File: config.mk
export PLATFORM = ihp-sg13g2
export DESIGN_NAME = core_csr_access
export DESIGN_NICKNAME = d
export VERILOG_FILES = /design/src/rtl/core_csr_pkg.sv /design/src/rtl/core_csr_alu.sv /design/src/rtl/core_csr_access.sv
export SDC_FILE = /design/constraint.sdc
export NUM_CORES = 1
export LEC_CHECK = 0
export BUFFER_PORTS_ARGS = -buffer_cell sg13g2_buf_2
export CAP_MARGIN = 40
export CORE_MARGIN = 30
export CORE_UTILIZATION = 47
export DETAILED_ROUTE_END_ITERATION = 10
export GPL_ROUTABILITY_DRIVEN = 0
export PLACE_DENSITY = 0.78
export SLEW_MARGIN = 20
export SYNTH_ARGS = -nofsm -noshare
export SYNTH_HDL_FRONTEND = slang
export SYNTH_HIERARCHICAL = 1
export SYNTH_SLANG_ARGS = --single-unit
File: constraint.sdc
create_clock -name CLK -period 1.3 [get_ports CLK]
set_input_delay 0.26 -clock CLK [delete_from_list [all_inputs] [get_ports CLK]]
set_output_delay 0.26 -clock CLK [all_outputs]
set_load 0.03 [all_outputs]
File: src/rtl/core_csr_pkg.sv
// Shared definitions for the core CSR access path: funct3 codes, FSM encoding,
// and CSR addresses common to the initiator and the CSR register file.
package core_csr_pkg;

  localparam logic [2:0] CSR_RW  = 3'b001;
  localparam logic [2:0] CSR_RS  = 3'b010;
  localparam logic [2:0] CSR_RC  = 3'b011;
  localparam logic [2:0] CSR_RWI = 3'b101;
  localparam logic [2:0] CSR_RSI = 3'b110;
  localparam logic [2:0] CSR_RCI = 3'b111;

  localparam logic [1:0] ST_IDLE  = 2'd0;
  localparam logic [1:0] ST_READ  = 2'd1;
  localparam logic [1:0] ST_WRITE = 2'd2;
  localparam logic [1:0] ST_RESP  = 2'd3;

  localparam logic [11:0] MSTATUS  = 12'h300;
  localparam logic [11:0] MISA     = 12'h301;
  localparam logic [11:0] MIE      = 12'h304;
  localparam logic [11:0] MTVEC    = 12'h305;
  localparam logic [11:0] MSCRATCH = 12'h340;
  localparam logic [11:0] MEPC     = 12'h341;
  localparam logic [11:0] MCAUSE   = 12'h342;
  localparam logic [11:0] MTVAL    = 12'h343;
  localparam logic [11:0] MIP      = 12'h344;
  localparam logic [11:0] MHARTID  = 12'hF14;

  // Address bits [11:10] == 2'b11 mark a read-only CSR.
  function automatic logic csr_is_ro(input logic [11:0] addr);
    return addr[11:10] == 2'b11;
  endfunction

endpackage

File: src/rtl/core_csr_alu.sv
// Combinational Zicsr read-modify-write datapath: new value, write intent and
// illegal-instruction detection from the latched instruction and old CSR value.
module core_csr_alu
  import core_csr_pkg::*;
#(
  parameter bit CHECK_RO = 1'b1
) (
  input  logic [2:0]  funct3,
  input  logic [11:0] csr,
  input  logic [31:0] old,
  input  logic [4:0]  rs1_idx,
  input  logic [31:0] rs1_data,
  output logic [31:0] new_val,
  output logic        wr_intent,
  output logic        illegal
);

  logic [31:0] src;

  always_comb begin
    src = funct3[2] ? {27'b0, rs1_idx} : rs1_data;

    unique case (funct3[1:0])
      2'b01:   new_val = src;
      2'b10:   new_val = old | src;
      2'b11:   new_val = old & ~src;
      default: new_val = old;
    endcase

    // Set/clear with x0 or zimm==0 is a pure read and must not write.
    wr_intent = (funct3[1:0] == 2'b01) || (rs1_idx != '0);

    illegal = (funct3[1:0] == 2'b00) ||
              (CHECK_RO && wr_intent && csr_is_ro(csr));
  end

endmodule

File: src/rtl/core_csr_access.sv
// Initiator side of the CSR register-file port: runs one Zicsr instruction at a
// time as READ -> WRITE -> RESP and returns the old value for rd writeback.
module core_csr_access
  import core_csr_pkg::*;
#(
  parameter bit CHECK_RO = 1'b1
) (
  input  logic        CLK,
  input  logic        RST_N,
  input  logic        FLUSH,
  input  logic        REQ_VALID,
  output logic        REQ_READY,
  input  logic [2:0]  REQ_FUNCT3,
  input  logic [11:0] REQ_CSR,
  input  logic [4:0]  REQ_RS1_IDX,
  input  logic [31:0] REQ_RS1_DATA,
  input  logic [4:0]  REQ_RD,
  output logic        RSP_VALID,
  input  logic        RSP_READY,
  output logic [4:0]  RSP_RD,
  output logic [31:0] RSP_DATA,
  output logic        RSP_ILLEGAL,
  output logic [11:0] CSR_ADDR,
  output logic [31:0] CSR_WDATA,
  output logic        CSR_WE,
  input  logic [31:0] CSR_RDATA
);

  logic [1:0]  state, state_nxt;
  logic [2:0]  funct3_q;
  logic [11:0] csr_q;
  logic [4:0]  rs1_idx_q;
  logic [31:0] rs1_data_q;
  logic [4:0]  rd_q;
  logic [31:0] old_q;

  logic [31:0] new_val;
  logic        wr_intent;
  logic        illegal;
  logic        accept;

  core_csr_alu #(
    .CHECK_RO (CHECK_RO)
  ) u_alu (
    .funct3    (funct3_q),
    .csr       (csr_q),
    .old       (old_q),
    .rs1_idx   (rs1_idx_q),
    .rs1_data  (rs1_data_q),
    .new_val   (new_val),
    .wr_intent (wr_intent),
    .illegal   (illegal)
  );

  assign accept = (state == ST_IDLE) && REQ_VALID && !FLUSH;

  always_comb begin
    state_nxt = state;
    unique case (state)
      ST_IDLE:  if (accept) state_nxt = ST_READ;
      ST_READ:  state_nxt = FLUSH ? ST_IDLE : ST_WRITE;
      // A flushed WRITE still commits its write; only the response is dropped.
      ST_WRITE: state_nxt = FLUSH ? ST_IDLE : ST_RESP;
      ST_RESP:  if (FLUSH || RSP_READY) state_nxt = ST_IDLE;
      default:  state_nxt = ST_IDLE;
    endcase
  end

  always_ff @(posedge CLK or negedge RST_N) begin
    if (!RST_N) begin
      state      <= ST_IDLE;
      funct3_q   <= '0;
      csr_q      <= '0;
      rs1_idx_q  <= '0;
      rs1_data_q <= '0;
      rd_q       <= '0;
      old_q      <= '0;
    end else begin
      state <= state_nxt;
      if (accept) begin
        funct3_q   <= REQ_FUNCT3;
        csr_q      <= REQ_CSR;
        rs1_idx_q  <= REQ_RS1_IDX;
        rs1_data_q <= REQ_RS1_DATA;
        rd_q       <= REQ_RD;
      end
      if (state == ST_READ) old_q <= CSR_RDATA;
    end
  end

  // Outputs decode from the asynchronously reset state, so reset drops CSR_WE at once.
  always_comb begin
    REQ_READY   = (state == ST_IDLE);
    CSR_ADDR    = (state == ST_READ || state == ST_WRITE) ? csr_q : '0;
    CSR_WE      = (state == ST_WRITE) && wr_intent && !illegal;
    CSR_WDATA   = CSR_WE ? new_val : '0;
    RSP_VALID   = (state == ST_RESP);
    RSP_RD      = RSP_VALID ? rd_q : '0;
    RSP_ILLEGAL = RSP_VALID && illegal;
    RSP_DATA    = (RSP_VALID && !illegal) ? old_q : '0;
  end

endmodule

==> impl_metrics.ini, run 1 <==
[outcome]
status = finished, violations left
violations = fanout limit, setup timing

[logic_synthesis]
yosysWarnings = 4
netlist_area_um2 = 8820
avgSynthCellArea_um2 = 19.6
synth_seq_area_share = 0.505
netlist_top_cells_area = dfrbpq_1 (51%), mux2_1 (19%), and2_1 (8.4%)
synth_top_cell_area_share = 0.505
synth_cell_types = 25
synth_ff_type = dfrbpq_1
synth_fp_nets = 543
syn_inst = 449
yosysTopAreaCell = dfrbpq_1
ys_ff_latch = 91

[floorplan]
core_um2 = 18600
ioPinCount = 179
die_area_um2 = 38800
row_count = 36
initial_utilization = 0.476
die_w_um = 197
nWellTaps = 0
fp.dieH_um = 197

[worst_setup_path]
path_class = register to output port
critPathLaunchType = register
rrSetupSlack_ps = 120
crit_fanout = 4
rr_startpoint = state[0]
worst-path-buf-inv = 4
endpoint = RSP_DATA[13]
path_delay_family = simple AND/OR/NAND/NOR gates
slowest_stage = dfrbpq_2
path_cells = nor4_2 > nor2b_2 > a21oi_2 > buf_2 > nor2b_2 > buf_8 > buf_2 > and2_1 > buf_8
endpoint_kind = output port
worstReg2RegEnd = rs1_data_q[30]
crit_required_ps = 1040
critPathMaxStageDelay_ps = 190
cp_data_arrival_time_ps = 1500
rr_worst_depth = 6
crit_cells = 9
crit_start = rs1_idx_q[3]

[routing]
vias = 4347
ant_nets = 0
drt-vias-per-instance = 6.15
firstDrtPassIters = 5
wl_per_cell_um = 35.5
drc_errors = 0
drt-initial-drc-count = 329
drt-total-wl_um = 25100

[power]
comb_power_share = 0.277
peakVddDrop_v = 0.00650
p_seq_frac = 0.543
p_int_mw = 7.00
netSwitchingFraction = 0.237
p_clk_frac = 0.179
p_sw_mw = 2.17
cellPowerDensity_nw_per_um2 = 716
leakagePower_nw = 516

[cts]
clkTransAtPathRegs_ps = 30
clock_path_buffers = 2
h-tree-depth = 4
cts_root_buffer = buf_4
clk_latency_ps = 340
cts_tree = done
cts_inserted_buffers = 17
cts_sinks = 91

[timing]
fin_hold_ws_ps = 56.4
finalSetupViolCount = 78
hold_violations = 0
finalClockSkew_ps = 4.42
setup_tns_ps = -28940
period_share = 1.35
worstMarginPinSlew_ps = 263
relSlewSlack = 0.895
drv_slew = 0
max_freq_ghz = 0.568
fin_crit_ps = 1760
layout_setup_ws_ps = -460
grt_setup_unrepaired = yes
drv_fanout = 1

[worst_hold_path]
hold_class = primary input to register
min_from = FLUSH

[placement]
placed_area_um2 = 10900
io_buffer_count = 178
hpwl_um = 19100

[finish]
layout_common_cells = buf_2 (119), buf_8 (107), mux2_1 (94)
drive_gt1_frac = 0.431
layout_commonest_cell = buf_2
fin_nets = 798
postLayoutCellArea_um2 = 12800
area_delta_synth_final_pct = 45.3
diodes = 0

[global_route]
grt_start_max_net_pins = 17
grt.total_usage = 0.0841
overflow = 0
grt_pass1_vias = 4451
grt_pass1_wl_um = 35400
antenna_found_initial = 0

[flow_run]
max_cap_viol_count = 0
timing repair:
item / in CTS / in global routing
pin swaps: 5 / 15
setup buffers: 8 / 10
hold buffers: 0 / 0
gates resized for setup: 164 / 41
setup endpoints to repair: 84 / 83
sequential cells by signal (all words and copies together) (netlist names):
register    count
csr_q          12
funct3_q        3
old_q          32
rd_q            5
rs1_data_q     32
rs1_idx_q       5
state           2
metal layers:
metal   share of wire  up-vias  wire length (µm)  track usage
Metal1              -     2136                 -            -
Metal2           0.54     2057             13600        0.219
Metal3           0.41      152             10400        0.123
Metal4          0.043        2              1070      0.00511
Metal5        0.00068        -                17            0
cell type report:
| class | instances | area, µm² |
|---|---|---|
| repair buffers | 268 | 3930 |
| inverters | 39 | 221 |
| clock inverters | 5 | 27.2 |
| flip-flops and latches | 91 | 4470 |
| clock buffers | 17 | 392 |
| fillers | 779 | 5730 |
| multi-input cells | 287 | 3770 |
kinds of logic (layout without fill, tap and decap cells):
kind of cell    after synthesis  after routing  synth area share
buf+inv                      71            329            0.0802
simple gates                124            124             0.129
compound gates               68             68            0.0901
xor+xnor                      1              1           0.00165
mux                          94             94             0.193
flops                        91             91             0.505
synthesized netlist by cell type, types with 3 or more instances:
cell and count:
a21oi_1 34, a221oi_1 32, and2_1 82, buf_2 17, buf_8 11, dfrbpq_1 91
inv_1 37, mux2_1 94, nor2_1 3, nor2b_1 28
power groups by stage:
| stage | Sequential (mW) | Combinational, mW | Clock, mW |
|---|---|---|---|
| floorplan | 4.89 | 1.54 | 0 |
| global placement | 4.97 | 2.06 | 0 |
| detailed placement | 5.00 | 2.14 | 0 |
| CTS | 4.97 | 2.40 | 1.68 |
| global route | 5.04 | 2.72 | 1.78 |
| finish | 4.98 | 2.55 | 1.65 |
through the flow:
step | cells | total power, mW | util | setup slack [ps]
CTS | 704 | 9.04 | 0.675 | -492
detailed placement | 674 | 7.14 | 0.586 | -210
floorplan | 449 | 6.44 | - | -108
global placement | 674 | 7.04 | 0.586 | -141
global route | 707 | 9.54 | 0.691 | -563
finish | 707 | 9.18 | 0.691 | -460
how the worst min path moves through the flow:
stage                          end  cells after the start  slack [ps]
global route              state[0]                      2          20
global placement           rd_q[2]                      1         310
finish                    state[0]                      2          60
floorplan           rs1_data_q[10]                      1         300
CTS                       state[0]                      2          40
detailed placement   rs1_data_q[7]                      1         310
Note: power is estimated with default switching activity, not from simulation.
==> inputs of run 2 (changes only) <==
--- a/config.mk
+++ b/config.mk
@@ -8,10 +8,12 @@
 export BUFFER_PORTS_ARGS = -buffer_cell sg13g2_buf_2
 export CAP_MARGIN = 40
 export CORE_MARGIN = 30
-export CORE_UTILIZATION = 47
+export CORE_UTILIZATION = 52
 export DETAILED_ROUTE_END_ITERATION = 10
 export GPL_ROUTABILITY_DRIVEN = 0
-export PLACE_DENSITY = 0.78
+export PLACE_DENSITY = 0.82
+export REMOVE_ABC_BUFFERS = 1
+export SKIP_LAST_GASP = 1
 export SLEW_MARGIN = 20
 export SYNTH_ARGS = -nofsm -noshare
 export SYNTH_HDL_FRONTEND = slang
==> constraint.sdc (replaced) <==
create_clock -name CLK -period 1.7 [get_ports CLK]
set_input_delay 0.34 -clock CLK [delete_from_list [all_inputs] [get_ports CLK]]
set_output_delay 0.34 -clock CLK [all_outputs]
set_load 0.03 [all_outputs]
==> run 2 against run 1 <==
Against the previous run:
- the flow still finishes with violations (fanout limit, setup timing)
- via count shrank 3.9%
- critical path depth shrank 1
- worst setup slack gained 330 ps
- wire length shrank 5.2%
==> impl_metrics.ini, run 2 (synthesis gave the netlist of run 1 again) <==
[floorplan]
core_um2 = 16700
die_w_um = 190
ioPinCount = 179
fp.dieH_um = 190
initial_utilization = 0.530
row_count = 34
nWellTaps = 0
die_area_um2 = 36200

[worst_hold_path]
hold_class = primary input to register

[routing]
firstDrtPassIters = 5
drt-vias-per-instance = 6.04
drc_errors = 0
vias = 4179
drt-initial-drc-count = 233
drt-total-wl_um = 23800
ant_nets = 0
wl_per_cell_um = 34.4

[cts]
cts_sinks = 91
h-tree-depth = 4
cts_tree = done
clkTransAtPathRegs_ps = 40
clock_path_buffers = 2
cts_root_buffer = buf_4
cts_inserted_buffers = 17
clk_latency_ps = 330

[finish]
diodes = 0
postLayoutCellArea_um2 = 12300
layout_common_cells = buf_2 (125), buf_8 (95), mux2_1 (94)
drive_gt1_frac = 0.364
area_delta_synth_final_pct = 39.1
layout_commonest_cell = buf_2
fin_nets = 783
largest_registers = old_q: 32 flops, rs1_data_q: 32 flops, csr_q: 12 flops

[global_route]
grt_start_max_net_pins = 17
antenna_found_initial = 0
grt_pass1_wl_um = 35000
grt_pass1_vias = 4505
overflow = 0
grt.total_usage = 0.0876

[timing]
drv_fanout = 1
drv_slew = 0
max_freq_ghz = 0.546
hold_violations = 0
finalClockSkew_ps = 3.89
grt_setup_unrepaired = yes
period_share = 1.08
layout_setup_ws_ps = -131
fin_crit_ps = 1830
worstMarginPinSlew_ps = 269
finalSetupViolCount = 63
relSlewSlack = 0.893

[worst_setup_path]
crit_required_ps = 1360
crit_fanout = 5
cp_data_arrival_time_ps = 1490
path_class = register to output port
critPathLaunchType = register
endpoint_kind = output port

[power]
power_mw = 6.80
peakVddDrop_v = 0.00857
cellPowerDensity_nw_per_um2 = 554
leakagePower_nw = 419

[flow_run]
max_cap_viol_count = 0

[placement]
placed_area_um2 = 10500
hpwl_um = 18500
io_buffer_count = 178

[outcome]
status = finished, violations left
violations = fanout limit, setup timing
-- run 2: worst max-delay path: stages, from the launching register on --
cell,delay [ps]
dfrbpq_1,230
nand2b_1,180
nand2_1,60
inv_1,50
nor4_2,200
buf_2,150
buf_8,80
and2_1,110
buf_8,90
-- run 2: area by class of cell --
class / instances / area [µm²]
timing repair buffer: 253 / 3460
sequential: 91 / 4460
multi-input combinational: 287 / 3710
clock inverter: 5 / 27.2
clock buffer: 17 / 392
fill: 634 / 4390
inverter: 39 / 220
-- run 2: worst paths after layout --
kind	start	to	slack [ps]	depth (start not counted)
max in group asynchronous	RST_N	old_q[7]	910	3
worst min-delay path	FLUSH	state[0]	150	2
worst max-delay path	funct3_q[1]	CSR_WDATA[15]	-130	8
worst min register to register	rs1_data_q[28]	rs1_data_q[28]	320	1
worst max register to register	state[0]	rs1_idx_q[1]	450	5
min in group asynchronous	RST_N	rd_q[0]	410	2
-- run 2: power by group --
| group | internal, mW | switching, mW |
|---|---|---|
| sequential | 3.56 | 0.256 |
| clock | 0.718 | 0.532 |
| combinational | 0.924 | 0.813 |
| total | 5.20 | 1.60 |
-- run 2: metrics by stage --
stage / cells / hold slack [ps] / setup slack, ps / setup TNS, ps / util
2_1_floorplan: 417 / 297 / -1510 / -103030 / -
3_3_place_gp: 659 / 307 / 36.5 / 0 / 0.629
3_5_place_dp: 659 / 308 / -22.5 / -54.6 / 0.629
4_1_cts: 691 / 129 / -140 / -6890 / 0.731
5_1_grt: 692 / 123 / -232 / -13000 / 0.737
6_report: 692 / 146 / -131 / -6310 / 0.737
-- run 2: timing repair --
| action | in CTS | in global routing |
|---|---|---|
| hold buffers | 0 | 0 |
| setup buffers | 10 | 1 |
| gates resized for setup | 169 | 17 |
| pin swaps | 4 | 0 |
| setup endpoints to repair | 65 | 73 |
-- run 2: per-layer routing --
| layer | GRT usage | wire length [µm] |
|---|---|---|
| Metal2 | 0.214 | 12400 |
| Metal3 | 0.143 | 10800 |
| Metal4 | 0.00172 | 619 |
| Metal5 | 0 | 2 |
